`src/rtl/tetris_pkg.sv`:
```
`default_nettype none
// ============================================================================
//  Module      : tetris_pkg
//  Description : Shared constants for the Tetris piece-movement logic:
//                move-type codes, move-controller FSM state encoding and a
//                rotation-increment helper that wraps modulo the number of
//                rotation states.
//  Revision    : 1.0  initial release
// ============================================================================
package tetris_pkg;

    // Move codes; also used as the index of each direction's pending bit
    localparam logic [1:0] MV_LEFT  = 2'd0;
    localparam logic [1:0] MV_RIGHT = 2'd1;
    localparam logic [1:0] MV_DOWN  = 2'd2;
    localparam logic [1:0] MV_ROT   = 2'd3;

    // Move-controller FSM encoding
    localparam int unsigned        c_ST_W     = 1;
    localparam logic [c_ST_W-1:0]  c_ST_IDLE  = 1'b0;
    localparam logic [c_ST_W-1:0]  c_ST_CHECK = 1'b1;

    // Next rotation state, wrapping to 0 after n_states-1
    function automatic int unsigned rot_inc(input int unsigned cur,
                                            input int unsigned n_states);
        return ((cur + 1) >= n_states) ? 0 : (cur + 1);
    endfunction

endpackage
`default_nettype wire

```
`src/rtl/key_repeat.sv`:
```
`default_nettype none
// ============================================================================
//  Module      : key_repeat
//  Description : Rising-edge detector with delay/period auto-repeat for one
//                level button. o_evt pulses combinationally in the cycle the
//                button rises, again REPEAT_DELAY cycles later, and every
//                REPEAT_PERIOD cycles after that while the button stays high.
//                i_block suppresses events and holds the counter at 0.
//  Ports       : clk, rst     clock / synchronous active-high reset
//                i_btn        level button, synchronous to clk
//                i_block      inhibit (used for left+right both pressed)
//                o_evt        one-cycle move event
//  Revision    : 1.0  initial release
// ============================================================================
module key_repeat #(
    parameter int unsigned REPEAT_DELAY  = 12,
    parameter int unsigned REPEAT_PERIOD = 4
) (
    input  logic clk,
    input  logic rst,
    input  logic i_btn,
    input  logic i_block,
    output logic o_evt
);

    localparam int unsigned c_MAX   = (REPEAT_DELAY > REPEAT_PERIOD) ? REPEAT_DELAY : REPEAT_PERIOD;
    localparam int unsigned c_CNT_W = $clog2(c_MAX + 1);
    localparam logic [c_CNT_W-1:0] c_DELAY  = c_CNT_W'(REPEAT_DELAY);
    localparam logic [c_CNT_W-1:0] c_PERIOD = c_CNT_W'(REPEAT_PERIOD);
    localparam logic [c_CNT_W-1:0] c_ONE    = c_CNT_W'(1);

    logic               r_prev;
    logic               r_rep;      // first auto-repeat already issued
    logic [c_CNT_W-1:0] r_cnt;      // cycles since rise / since last repeat
    logic               w_rise;
    logic               w_rep_hit;

    assign w_rise    = i_btn & ~r_prev;
    assign w_rep_hit = i_btn & r_prev & (r_cnt == (r_rep ? c_PERIOD : c_DELAY));
    assign o_evt     = ~i_block & (w_rise | w_rep_hit);

    always_ff @(posedge clk) begin
        if (rst) begin
            r_prev <= 1'b0;
            r_rep  <= 1'b0;
            r_cnt  <= '0;
        end else begin
            r_prev <= i_btn;
            if (!i_btn || i_block) begin
                r_rep <= 1'b0;
                r_cnt <= '0;
            end else if (w_rep_hit) begin
                // Restart at 1 so the next hit lands REPEAT_PERIOD cycles on
                r_rep <= 1'b1;
                r_cnt <= c_ONE;
            end else begin
                r_cnt <= r_cnt + c_ONE;
            end
        end
    end

endmodule
`default_nettype wire

```
`src/rtl/tetris_move_ctrl.sv`:
```
`default_nettype none
// ============================================================================
//  Module      : tetris_move_ctrl
//  Description : Falling-piece movement controller. Converts buttons into
//                move events (with auto-repeat), queues them as pending bits,
//                and for each one runs a req/ack collision check before
//                committing the new position/rotation. Board edges are
//                handled locally without a check; a refused or edge-blocked
//                down move reports a landing.
//  Config      : define GRAVITY_EN to add a GRAVITY_TICKS-cycle gravity
//                timer that injects down events.
//  Ports       : clk, rst                 clock / sync active-high reset
//                spawn                    new-piece pulse (priority over all)
//                btn_left/right/down/rot  level buttons
//                chk_req/x/y/rot          collision-check request + candidate
//                chk_ack, chk_ok          checker response
//                pos_x, pos_y, rot        committed piece state
//                moved, move_code         commit pulse and its move type
//                landed                   refused-down pulse
//  Revision    : 1.0  initial release
// ============================================================================
module tetris_move_ctrl
    import tetris_pkg::*;
#(
    parameter int unsigned BOARD_W       = 10,
    parameter int unsigned BOARD_H       = 20,
    parameter int unsigned POS_W         = 5,
    parameter int unsigned ROT_STATES    = 4,
    parameter int unsigned ROT_W         = 2,
    parameter int unsigned SPAWN_X       = 4,
    parameter int unsigned REPEAT_DELAY  = 12,
    parameter int unsigned REPEAT_PERIOD = 4,
    parameter int          GRAVITY_TICKS = 60
) (
    input  logic             clk,
    input  logic             rst,
    input  logic             spawn,
    input  logic             btn_left,
    input  logic             btn_right,
    input  logic             btn_down,
    input  logic             btn_rot,
    output logic             chk_req,
    output logic [POS_W-1:0] chk_x,
    output logic [POS_W-1:0] chk_y,
    output logic [ROT_W-1:0] chk_rot,
    input  logic             chk_ack,
    input  logic             chk_ok,
    output logic [POS_W-1:0] pos_x,
    output logic [POS_W-1:0] pos_y,
    output logic [ROT_W-1:0] rot,
    output logic             moved,
    output logic [1:0]       move_code,
    output logic             landed
);

    localparam logic [POS_W-1:0] c_X_MAX   = POS_W'(BOARD_W - 1);
    localparam logic [POS_W-1:0] c_Y_MAX   = POS_W'(BOARD_H - 1);
    localparam logic [POS_W-1:0] c_SPAWN_X = POS_W'(SPAWN_X);
    localparam logic [POS_W-1:0] c_ONE     = POS_W'(1);

    logic [c_ST_W-1:0] r_state;
    logic [3:0]        r_pend;      // indexed by move code
    logic [1:0]        r_mv;        // move type of the check in flight
    logic              r_chk_req;
    logic [POS_W-1:0]  r_chk_x, r_chk_y, r_pos_x, r_pos_y;
    logic [ROT_W-1:0]  r_chk_rot, r_rot;
    logic              r_moved, r_landed;
    logic [1:0]        r_move_code;

    logic [3:0]        w_btn;
    logic [3:0]        w_evt;
    logic [3:0]        w_evt_all;
    logic              w_lr_both;
    logic              w_grav_evt;
    logic              w_any;
    logic [1:0]        w_sel;
    logic [3:0]        w_clr;
    logic [POS_W-1:0]  w_cx, w_cy;
    logic [ROT_W-1:0]  w_crot;
    logic [ROT_W-1:0]  w_rot_nxt;
    logic              w_in_bounds;

    // ------------------------------------------------------------------
    // Button event generation
    // ------------------------------------------------------------------
    assign w_btn     = {btn_rot, btn_down, btn_right, btn_left};
    assign w_lr_both = btn_left & btn_right;

    generate
        for (genvar gi = 0; gi < 4; gi++) begin : g_key
            key_repeat #(
                .REPEAT_DELAY  (REPEAT_DELAY),
                .REPEAT_PERIOD (REPEAT_PERIOD)
            ) u_key (
                .clk     (clk),
                .rst     (rst),
                .i_btn   (w_btn[gi]),
                .i_block ((gi < 2) ? w_lr_both : 1'b0),
                .o_evt   (w_evt[gi])
            );
        end
    endgenerate

`ifdef GRAVITY_EN
    localparam int c_GRAV_W = (GRAVITY_TICKS > 1) ? $clog2(GRAVITY_TICKS) : 1;
    localparam logic [c_GRAV_W-1:0] c_GRAV_LAST = c_GRAV_W'(GRAVITY_TICKS - 1);

    logic [c_GRAV_W-1:0] r_grav;
    logic                w_commit_down;

    assign w_commit_down = (r_state == c_ST_CHECK) & chk_ack & chk_ok & (r_mv == MV_DOWN);
    assign w_grav_evt    = (r_grav == c_GRAV_LAST);

    always_ff @(posedge clk) begin
        if (rst || spawn || w_commit_down || w_grav_evt) begin
            r_grav <= '0;
        end else begin
            r_grav <= r_grav + c_GRAV_W'(1);
        end
    end
`else
    // No gravity: never fires (GRAVITY_TICKS is positive by construction)
    assign w_grav_evt = (GRAVITY_TICKS < 0);
`endif

    assign w_evt_all = w_evt | {1'b0, w_grav_evt, 2'b00};

    // ------------------------------------------------------------------
    // Pending-bit arbitration and candidate generation
    // ------------------------------------------------------------------
    assign w_rot_nxt = ROT_W'(rot_inc(32'(r_rot), ROT_STATES));

    always_comb begin
        w_any = |r_pend;
        if (r_pend[MV_LEFT])       w_sel = MV_LEFT;
        else if (r_pend[MV_RIGHT]) w_sel = MV_RIGHT;
        else if (r_pend[MV_DOWN])  w_sel = MV_DOWN;
        else                       w_sel = MV_ROT;

        w_clr = '0;
        if ((r_state == c_ST_IDLE) && w_any) begin
            w_clr[w_sel] = 1'b1;
        end
    end

    always_comb begin
        w_cx        = r_pos_x;
        w_cy        = r_pos_y;
        w_crot      = r_rot;
        w_in_bounds = 1'b1;
        case (w_sel)
            MV_LEFT: begin
                w_in_bounds = (r_pos_x != '0);
                w_cx        = r_pos_x - c_ONE;
            end
            MV_RIGHT: begin
                w_in_bounds = (r_pos_x != c_X_MAX);
                w_cx        = r_pos_x + c_ONE;
            end
            MV_DOWN: begin
                w_in_bounds = (r_pos_y != c_Y_MAX);
                w_cy        = r_pos_y + c_ONE;
            end
            default: begin
                w_crot      = w_rot_nxt;
            end
        endcase
    end

    // ------------------------------------------------------------------
    // Move FSM with registered outputs
    // ------------------------------------------------------------------
    always_ff @(posedge clk) begin
        if (rst) begin
            r_state     <= c_ST_IDLE;
            r_pend      <= '0;
            r_mv        <= MV_LEFT;
            r_chk_req   <= 1'b0;
            r_chk_x     <= '0;
            r_chk_y     <= '0;
            r_chk_rot   <= '0;
            r_pos_x     <= c_SPAWN_X;
            r_pos_y     <= '0;
            r_rot       <= '0;
            r_moved     <= 1'b0;
            r_move_code <= MV_LEFT;
            r_landed    <= 1'b0;
        end else begin
            r_moved  <= 1'b0;
            r_landed <= 1'b0;
            if (spawn) begin
                // Aborts any check in progress without reporting it
                r_state   <= c_ST_IDLE;
                r_pend    <= '0;
                r_chk_req <= 1'b0;
                r_pos_x   <= c_SPAWN_X;
                r_pos_y   <= '0;
                r_rot     <= '0;
            end else begin
                // A new event in the same cycle its bit is taken stays pending
                r_pend <= (r_pend & ~w_clr) | w_evt_all;
                case (r_state)
                    c_ST_IDLE: begin
                        if (w_any) begin
                            if (w_in_bounds) begin
                                r_chk_x   <= w_cx;
                                r_chk_y   <= w_cy;
                                r_chk_rot <= w_crot;
                                r_chk_req <= 1'b1;
                                r_mv      <= w_sel;
                                r_state   <= c_ST_CHECK;
                            end else if (w_sel == MV_DOWN) begin
                                r_landed  <= 1'b1;
                            end
                        end
                    end
                    c_ST_CHECK: begin
                        if (chk_ack) begin
                            r_chk_req <= 1'b0;
                            r_state   <= c_ST_IDLE;
                            if (chk_ok) begin
                                r_pos_x     <= r_chk_x;
                                r_pos_y     <= r_chk_y;
                                r_rot       <= r_chk_rot;
                                r_moved     <= 1'b1;
                                r_move_code <= r_mv;
                            end else if (r_mv == MV_DOWN) begin
                                r_landed    <= 1'b1;
                            end
                        end
                    end
                    default: begin
                        r_state   <= c_ST_IDLE;
                        r_chk_req <= 1'b0;
                    end
                endcase
            end
        end
    end

    assign chk_req   = r_chk_req;
    assign chk_x     = r_chk_x;
    assign chk_y     = r_chk_y;
    assign chk_rot   = r_chk_rot;
    assign pos_x     = r_pos_x;
    assign pos_y     = r_pos_y;
    assign rot       = r_rot;
    assign moved     = r_moved;
    assign move_code = r_move_code;
    assign landed    = r_landed;

endmodule
`default_nettype wire

```
`config.mk`:
```
export PLATFORM = asap7
export DESIGN_NAME = tetris_move_ctrl
export DESIGN_NICKNAME = d
export VERILOG_FILES = /design/src/rtl/tetris_pkg.sv /design/src/rtl/key_repeat.sv /design/src/rtl/tetris_move_ctrl.sv
export SDC_FILE = /design/constraint.sdc
export NUM_CORES = 1
export LEC_CHECK = 0
export BUFFER_PORTS_ARGS = -buffer_cell BUFx3_ASAP7_75t_R
export CAP_MARGIN = 30
export CORE_MARGIN = 2.5
export CORE_UTILIZATION = 51
export CORNER = TC
export DETAILED_ROUTE_END_ITERATION = 8
export PLACE_DENSITY = 0.76
export SLEW_MARGIN = 5
export SYNTH_ARGS = -nofsm -noshare
export SYNTH_HDL_FRONTEND = slang
export SYNTH_SLANG_ARGS = --single-unit
```
`constraint.sdc`:
```
# times in ps, capacitances in fF
create_clock -name clk -period 320 [get_ports clk]
set_input_delay 48 -clock clk [delete_from_list [all_inputs] [get_ports clk]]
set_output_delay 48 -clock clk [all_outputs]
set_load 3 [all_outputs]
```
# [Word level (Yosys, flattened, before mapping)]
# Cells that the tools add are included.
# Widths: inputs -> output; s select.
[word_totals] regBits=60 out_inout_bits=29 word_cells=143
[classes] add_sub_neg=8 order_cmp=3 eq_ne=12 n_mux=35 bitwise=32 n_reduce_logical=24
[ops] cell="$mux 4" n=5
[ops] cell="$mux 1" n=19
[ops] cell="$add 4x1->4 const B" n=4
[ops] cell="$eq 4x4->1" n=4
[ops] cell="$and 1x1->1" n=15
[ops] cell="$reduce_or 3->1" n=5
[ops] cell="$add 5x1->5 const B" n=2
[ops] cell="$not 1->1" n=10
[ops] cell="$pmux 5 s2" n=1
[ops] cell="$reduce_or 2->1" n=5
[ops] cell="$mux 2" n=4
[ops] cell="$reduce_and 4->1" n=2
[ops] cell="$reduce_or 4->1" n=2
[ops] cell="$ne 2x2->1 const B" n=3
[ops] cell="$pmux 1 s2" n=3
[ops] cell="$reduce_and 3->1" n=2
[ops] cell="$mux 5" n=1
[ops] cell="$ne 5x4->1 const B" n=1
[ops] cell="$ne 5x5->1 const B" n=1
[ops] cell="$reduce_bool 5->1" n=1
[ops] cell="$sub 5x1->5 const B" n=1
[ops] cell="$and 4x4->4" n=1
[ops] cell="$eq 2x2->1 const B" n=2
[ops] cell="$not 4->4" n=1
[ops] cell="other kinds (13)" n=19

# [Longest topological paths before layout]
# Gate-level depths: netlist (run 1).
[logic_depth] depth_word=11 mapped_depth=9 mapped_depth_nobuf=9

# [Hierarchy]
# Synthesis (run 1) repeated with hierarchy kept, for this count alone.
[unflattened] cells_unflattened=338 hier_area_um2=42.821
[modules_own_cells] module="tetris_move_ctrl" n_inst=1 cells_each=214 area_each_um2=26.783
[modules_own_cells] module="key_repeat" n_inst=4 cells_each=31 area_each_um2=4.010

# [Worst setup path after synthesis (run 1)]
# No wires, ideal clock.
[synth_timing] path_type="reg-to-reg" start="register r_pend[1]" end="register r_chk_x[2] (netlist: chk_x[2])" setup_ps=6.8 arrival_ps=313.4 required_ps=313.2 path_slack_ps=-0.2 path_stages_with_launch=9 path_buffers=0 synth_period_minus_slack_ps=320.2 cell_sequence="DFFHQNx1 -> INVx1 -> AND2x2 -> INVx1 -> FAx1 -> FAx1 -> AND2x2 -> AO221x1 -> OA211x2"
[synth_via] elab_chain_cells=5 word_cells_on_any_way=9 classes_between="2 x eq/ne; 4 x mux; 3 x reduce/logical"
[synth_rtl] element="from (decl)" line_no="tetris_move_ctrl.sv:62" text="logic [3:0] r_pend;"
[synth_rtl] element="from (signal assigned)" line_no="tetris_move_ctrl.sv:201" text="r_pend <= (r_pend & ~w_clr) | w_evt_all;"
[synth_rtl] element="$mux 2" line_no="tetris_move_ctrl.sv:136" text="else if (r_pend[MV_RIGHT]) w_sel = MV_RIGHT;"
[synth_rtl] element="$mux 2" line_no="tetris_move_ctrl.sv:135" text="if (r_pend[MV_LEFT]) w_sel = MV_LEFT;"
[synth_rtl] element="$eq 2x2->1, or another cell as far along" line_no="tetris_move_ctrl.sv:151" text="case (w_sel)"
[synth_rtl] element="$pmux 1 s3" line_no="tetris_move_ctrl.sv:151"
[synth_rtl] element="$reduce_and 4->1 (no source line)"
[synth_rtl] element="to (signal assigned)" line_no="tetris_move_ctrl.sv:206" text="r_chk_x <= w_cx;"
[synth_rtl] element="to (decl)" line_no="tetris_move_ctrl.sv:65" text="logic [POS_W-1:0] r_chk_x, r_chk_y, r_pos_x, r_pos_y;"
# Several ways; a longest one is shown, not always the timed one.
# A chain may end at the register's enable or synchronous reset.

# [Worst setup path in the final report (run 1)]
# Same ends and word-level chain as after synthesis.

==> reports/metrics.csv, run 1 <==
metric,value,unit
io_buffers,37,
power.total,0.481,mW
crit_arrival,367,ps
finalSetupTns,0,ps
clkTransAtPathRegs,30,ps
worstSkewPairLatency,64,ps
setup_slack,12.1,ps
avgSynthCellArea,0.131,um^2
period_share,96.2,%
n_antenna_cell,0,
synth-xor-area-share,7.45,%
dp_hpwl,596,um
rows,32,
internal_power,0.374,mW
areaGrowthSynthToFinish,18.8,%
hold_viol,0,
syn_inst,312,
clkPwrFrac,43.2,%
rsz0062_at_grt,false,
ant_nets,0,
wl_m3,389,um
ys_ff_latch,60,
fin_crit,308,ps
cts_root_buf,BUFx2,
grtUsageTotal,4.96,%
cp-end-kind,register,
maxCapViolCount,0,
synth_top_area_share,42.8,%
nNetsFinal,375,
cts_made_buffers,9,
setup_viol,0,
reg2reg_from,r_pend[1],
stdcell_count,432,
vias_per_cell,6.60,
cts_tree,built,
worst_setup_path_start_kind,register,
hp-class,input pin to register,
overflow,0,
cts_max_level,3,
grt_pass1_wl,1260,um
cp.required,379,ps
core_area,77.0,um^2
ys_warn_count,1,
vdd_drop_max,2930,uV
wl_m2,299,um
routedWlPerCell,1.81,um
fin_worst_skew,5.90,ps
p_sw,0.108,mW
seq_area_frac_synth,42.8,%
clockBufferDepth,2,
leakage,49.5,nW
syn-num-nets,323,
synth_comb_area_leader,simple AND/OR/NAND/NOR gates,
wl_m4,68,um
drt-total-wl,782,um
critical_path_peak_fanout,4,
start_util,53.1,%
vias,2851,
cts_sinks,60,
synth-adder-area-share,0.998,%
yosysUniqueCellTypes,27,
pin_count,38,
slew_headroom,60.7,%
synth.area.top_cells,"DFFHQNx1, INVx1, OA211x2",
fill_cells,423,
tightest_slew,126,ps
swShare,22.4,%
gp_congestion,0.569,
power-per-cell-area,9910,nW/um^2
grt_pass1_vias,2632,
die-area,195,um^2
yosys.area.top_type,DFFHQNx1,
drive_gt1_share,38.9,%
seqPwrFrac,48.0,%
die_w,14.0,um
synth-simple-area-share,20.7,%
cts_setup_buffers,0,
dp.cells,412,
grt_max_degree,20,
clock.fmax,3.25,GHz
maxSlewViolCount,0,
drt_pass1_iterations,4,
synth_compound_area_share,19.9,%
netlist_area,40.9,um^2
hp-start,spawn,
place_ws,11.8,ps
crit_type,register to register,
drt_iter0_drc,88,
cp-startpoint,r_pend[1],
status,completed,
combPwrFrac,8.7,%
drc,0,
dieHeight,14.0,um
-- critical path, stage by stage, from the launching register on --
cell,delay (ps)
DFFHQNx1,61
INVx2,17
AND2x4,25
INVx1,14
FAx1,40
FAx1,55
AND2x2,29
AO221x1,29
OA211x2,35
-- through the flow --
step,utilization (%),hold WS (ps),instance area [um^2]
detailed placement,59.8,69.5,46.0
global route,63.1,4.67,48.6
CTS,63.0,1.51,48.5
global placement,59.8,68.9,46.0
finish,63.1,8.67,48.6
floorplan,-,50.6,41.0
-- path summary, 6_finish.rpt --
check | slack [ps] | to | depth (start not counted)
min | 9 | moved | 3
min reg2reg | 68 | r_mv[1] | 2
max reg2reg | 12 | chk_x[2] | 8
max | 12 | chk_x[2] | 8
-- state kept, by name, indices dropped and copies added (netlist names), 2 cells and up --
name	flops
chk_rot	2
chk_x	5
chk_y	5
g_key.u_key.r_cnt	16
g_key.u_key.r_prev	4
g_key.u_key.r_rep	4
move_code	2
pos_x	5
pos_y	5
r_mv	2
r_pend	4
rot	2
-- placed cells by master (no fill, tap or decap), types with 3 or more instances in the layout --
cell type  count
AND2x2        11
AND3x1        23
AND4x1        10
AND5x1         4
AO21x1        22
AOI211x1       3
AOI21x1        6
BUFx2         14
BUFx3         48
DFFHQNx1      59
INVx1         52
NAND2x1        6
NOR2x1        12
OA211x2       19
OA21x2        18
OAI21x1        5
OR2x2          3
OR3x1         13
OR4x1          4
XNOR2x2       10
XOR2x2         9
-- cell families after synthesis --
group	count (synthesis)
xor+xnor	19
simple gates	91
buf+inv	65
fa+ha+maj	2
flops	60
compound gates	75
-- what timing repair did --
| item | 4_1_cts | 5_1_grt |
|---|---|---|
| endpoints found under the setup margin | 0 | 8 |
| hold endpoints to repair | 5 | 1 |
| hold buffers | 4 | 1 |
| gates resized for setup | 0 | 2 |
-- final cells by class --
type                       count  area [um^2]  share of cell area [%]
inverter                      53         2.33                    4.80
tap                           64         1.87                    3.84
sequential                    60         17.5                    36.0
clock buffer                  15         2.17                    4.47
timing repair buffer          53         4.56                    9.39
multi-input combinational    187         20.1                    41.4
-- routing by layer --
layer	up-vias	track usage, %	part of all wire (%)
M7	-	0	0
M6	0	0	0
M5	0	1.42	3.1
M4	32	2.51	8.7
M3	134	9.80	50
M2	1528	10.4	38
M1	1157	-	-
-- cell usage after synthesis, drive strengths merged --
| cell | instances |
|---|---|
| DFFHQN | 60 |
| INV | 53 |
| AND3 | 23 |
| AO21 | 22 |
| OA211 | 19 |
| OA21 | 18 |
| OR3 | 13 |
| AND2 | 12 |
| BUF | 12 |
| NOR2 | 12 |
| AND4 | 10 |
| XNOR2 | 10 |
| XOR2 | 9 |
| NAND2 | 7 |
| AOI21 | 6 |
| OAI21 | 5 |
| AND5 | 4 |
| OR4 | 4 |
| AOI211 | 3 |
| OR2 | 3 |
| FA | 2 |
| OR5 | 2 |
| AO221 | 1 |
| AOI221 | 1 |
| NOR3 | 1 |
-- power by group through the flow --
stage / Sequential [mW] / Clock, mW / Combinational, mW
floorplan: 0.241 / 0 / 0.0308
global placement: 0.241 / 0 / 0.0406
detailed placement: 0.241 / 0 / 0.0409
CTS: 0.231 / 0.210 / 0.0419
global route: 0.232 / 0.218 / 0.0441
finish: 0.231 / 0.208 / 0.0420
No activity file was read; power rests on OpenSTA's default activity.
==> inputs of run 2 (changes only) <==
BUFFER_PORTS_ARGS = unset   (was -buffer_cell BUFx3_ASAP7_75t_R)
DONT_BUFFER_PORTS = 1   (was unset)
PLACE_DENSITY = 0.71   (was 0.76)
==> run 2 against run 1 <==
Highest routed layer unchanged; die area unchanged; cell count is 5.1% lower; utilization fell by 2.9 points; register-to-register slack better by 4 ps; sequential share of layout area up 1.7 points; worst hold slack worse by 2.7 ps; total power fell by 3.7%; clock power fell by 6%; critical endpoint unchanged; routed wire length increased by 1.0%; sequential power hardly changed; clock skew grew 0.18 ps.
==> reports/metrics.csv, run 2 (same netlist as run 1, synthesis figures left out) <==
metric,value,unit
grt_pass1_vias,2557,
gp_congestion,0.558,
finalSetupTns,0,ps
combPwrFrac,8.1,%
io_buffers,0,
clockBufferDepth,2,
worstSkewPairLatency,63,ps
core_area,77.0,um^2
period_share,95.0,%
areaGrowthSynthToFinish,13.4,%
cts_setup_buffers,0,
cp-end-kind,register,
vdd_drop_max,2890,uV
p_sw,0.107,mW
drt_iter0_drc,69,
place_area,43.3,um^2
internal_power,0.357,mW
worst_setup_path_start_kind,register,
fin_crit,304,ps
drc,0,
design_area,46.4,um^2
overflow,0,
final_cell_mix,"DFFHQNx1, INVx1, BUFx2, AND3x1, AO21x1",
drive_gt1_share,34.4,%
die-area,195,um^2
cts_tree,built,
slew_headroom,60.4,%
hp-class,input pin to register,
path_cells,"AND2x4, INVx1, FAx1, FAx1, AND2x2, AO221x1, OA211x2",
leakage,44.7,nW
cts_sinks,60,
hold_viol,0,
critPathMaxStageDelay,68,ps
power-per-cell-area,10000,nW/um^2
fin_worst_skew,6.08,ps
nNetsFinal,353,
rows,32,
drt_pass1_iterations,4,
largest_register_ffs,16,
maxSlewViolCount,0,
cp.required,378,ps
grtUsageTotal,5.03,%
maxCapViolCount,0,
routedWlPerCell,1.93,um
die_w,14.0,um
pin_count,38,
grt_max_degree,20,
ant_nets,0,
seqPwrFrac,49.8,%
status,completed,
vias,2722,
cts_max_level,3,
power.total,0.464,mW
cp_slowest_cell,DFFHQNx1,
cts_root_buf,BUFx2,
crit_type,register to register,
grt_pass1_wl,1270,um
clkPwrFrac,42.1,%
critical_path_peak_fanout,4,
cp_common_cell,FAx1,
rsz0062_at_grt,false,
layout_commonest_cell,DFFHQNx1,
tightest_slew,127,ps
swShare,23.0,%
dieHeight,14.0,um
clock.fmax,3.29,GHz
top_register,g_key.u_key.r_cnt,
crit_arrival,362,ps
clkTransAtPathRegs,34,ps
n_antenna_cell,0,
cts_made_buffers,9,
vias_per_cell,6.64,
dp_hpwl,570,um
drt-total-wl,790,um
setup_viol,0,
start_util,53.1,%
==> run 2: path summary, 6_finish.rpt <==
kind                                start           end  slack, ps  cells after the start
worst max-delay path            r_pend[0]      chk_x[2]         16                      7
worst min-delay path                spawn  move_code[1]          6                      2
worst max register to register  r_pend[0]      chk_x[2]         16                      7
worst min register to register    r_mv[1]       r_mv[1]         68                      2
==> run 2: layout make-up <==
class / count / area [um^2]
Tap cell: 64 / 1.87
Sequential cell: 60 / 17.5
Timing Repair Buffer: 31 / 2.55
Clock buffer: 14 / 1.92
Fill cell: 410 / 30.6
Clock inverter: 1 / 0.0729
Inverter: 53 / 2.33
Multi-Input combinational cell: 187 / 20.1
==> run 2: worst max-delay path, delay by kind of cell, from the launching register on <==
family | cells | cell delay [ps]
fa+ha+maj | 2 | 93
flops | 1 | 68
simple gates | 2 | 60
buf+inv | 1 | 14
compound gates | 2 | 64
==> run 2: layer usage <==
metal | wire (um) | vias up | share of wire, % | global-route usage, %
M7 | 0 | - | 0 | 0
M6 | 0 | 0 | 0 | 0
M5 | 38 | 0 | 4.8 | 2.04
M4 | 90 | 33 | 11 | 2.89
M3 | 374 | 132 | 47 | 9.79
M2 | 286 | 1444 | 36 | 9.86
M1 | - | 1113 | - | -
==> run 2: power groups by stage <==
stage	logic, mW	clock network (mW)	registers [mW]
after floorplan	0.0308	0	0.241
after global placement	0.0339	0	0.241
after detailed placement	0.0341	0	0.241
after CTS	0.0369	0.196	0.231
after global routing	0.0397	0.203	0.231
final	0.0376	0.195	0.231
==> run 2: what timing repair did <==
item | CTS | global route
hold buffers | 11 | 4
endpoints found under the setup margin | 0 | 1
hold endpoints to repair | 14 | 8
gates resized for setup | 0 | 0
==> run 2: metrics by stage <==
step / utilization (%) / std cells / setup WS (ps) / hold slack (ps)
detailed placement: 56.2 / 380 / 20.3 / 45.9
floorplan: - / 312 / 4.12 / 50.6
global placement: 56.2 / 380 / 26.0 / 45.6
global route: 60.2 / 410 / 3.34 / 0.504
finish: 60.2 / 410 / 16.0 / 6.01
CTS: 59.8 / 406 / 10.6 / 0.177
==> inputs of run 3 (changes only) <==
PLACE_DENSITY = 0.69   (was 0.71)
==> run 3 against run 2 <==
Sequential power barely moved; flip-flop and latch count stayed put; highest routed layer unchanged; critical path type unchanged; first-iteration DRC count increased by 12%; die area unchanged; utilization decreased by 0.40 points; non-clock buffer count grew 4; via count is 1.5% higher; worst setup slack worse by 5.2 ps.
==> reports/metrics.csv, run 3 (same netlist as run 1, synthesis figures left out) <==
metric,value,unit
grtUsagem2,10.8,%
cts_max_level,3,
finalSetupTns,0,ps
pin_count,38,
drc,0,
final_cell_mix,"DFFHQNx1, INVx1, BUFx2, AND3x1, AO21x1",
min_to,g_key[1].u_key.r_cnt[3],
cts_root_buf,BUFx2,
use_m3,9.57,%
rows,32,
leakage,44.2,nW
nNetsFinal,357,
vias,2763,
cts_made_buffers,9,
die-area,195,um^2
power-per-cell-area,8890,nW/um^2
slew_headroom,60.1,%
grt_max_degree,22,
tightest_slew,128,ps
hp-start,btn_right,
vias_per_cell,6.66,
clockBufferDepth,2,
die_w,14.0,um
dp_hpwl,582,um
areaGrowthSynthToFinish,12.6,%
worst_setup_path_start_kind,register,
core_area,77.0,um^2
setup_viol,0,
top_register,g_key.u_key.r_cnt,
fin_crit,309,ps
grtUsageTotal,5.00,%
clkTransAtPathRegs,30,ps
period_share,96.6,%
routedWlPerCell,1.93,um
holdWs,6.20,ps
drt_pass1_iterations,3,
start_util,53.1,%
rsz0062_at_grt,false,
hold_viol,0,
cts_tree,built,
gp_congestion,0.566,
drive_gt1_share,35.3,%
ant_nets,0,
maxSlewViolCount,0,
reg2reg_from,r_pend[0],
cp.required,377,ps
rr_worst_depth,7,
holdPathStages,2,
power.total,0.410,mW
reg2reg_slack,11,ps
largest_register_ffs,16,
crit_type,register to register,
cts_sinks,60,
n_antenna_cell,0,
rr_endpoint,chk_x[2],
io_buffers,0,
fin_worst_skew,6.47,ps
groute.layer.m4.usage,2.37,%
dieHeight,14.0,um
grt_pass1_wl,1250,um
vdd_drop_max,2400,uV
crit_arrival,366,ps
maxCapViolCount,0,
hp-class,input pin to register,
layout_commonest_cell,DFFHQNx1,
drt-total-wl,802,um
clock.fmax,3.23,GHz
status,completed,
grt-busiest-layer,M2,
cp-end-kind,register,
drt_iter0_drc,77,
grt_pass1_vias,2523,
worstSkewPairLatency,62,ps
critical_path_peak_fanout,10,
overflow,0,
cp-startpoint,r_pend[0],
## run 3: changes by cell type in the layout (fill, tap and decap cells not counted), sizes merged
cell,before,now
BUF,45,48
INV,54,56
## run 3: critical path, cell delays in order (launching register included)
cell	delay, ps
DFFHQNx1	69
BUFx3	30
AND4x1	17
OR2x2	25
OR5x1	62
BUFx3	37
AO221x1	31
OA211x2	35
## run 3: what timing repair did
item | CTS | global route
endpoints found under the hold margin | 12 | 8
setup endpoints to repair | 0 | 1
resized for setup | 0 | 0
setup buffers | 0 | 2
hold buffers | 9 | 5
## run 3: power by group
part           total [mW]  leakage, nW  internal, mW  switching (mW)
clock               0.141         1.49        0.0591          0.0816
combinational      0.0378         29.5        0.0173          0.0205
sequential          0.231         13.2         0.227         0.00409
## run 3: cell type report
class | instances | area, um^2
Clock inverter | 3 | 0.219
Timing Repair Buffer | 35 | 2.86
Clock buffer | 13 | 1.17
Tap cell | 64 | 1.87
Fill cell | 398 | 30.9
Multi-Input combinational cell | 187 | 20.1
Sequential cell | 60 | 17.5
Inverter | 53 | 2.33
## run 3: metal layers
layer | vias to the layer above | routed length (um)
M3 | 138 | 379
M6 | 0 | 0
M2 | 1476 | 314
M1 | 1122 | -
M5 | 0 | 27
M4 | 27 | 81
M7 | - | 0
## run 3: worst max-delay path by stage
stage	end	slack (ps)
floorplan	chk_x[2]	4
global placement	chk_x[2]	19
detailed placement	chk_x[2]	15
CTS	chk_x[2]	8
global route	chk_x[2]	4
finish	chk_x[2]	11
## run 3: per-stage QoR
step                cell area, um^2  cells  utilization [%]  setup slack, ps
floorplan                      41.0    312                -             4.12
global placement               43.5    383             56.5             19.0
detailed placement             43.5    383             56.5             14.9
CTS                            45.5    408             59.1             7.69
global route                   46.1    415             59.8             4.15
finish                         46.1    415             59.8             10.8
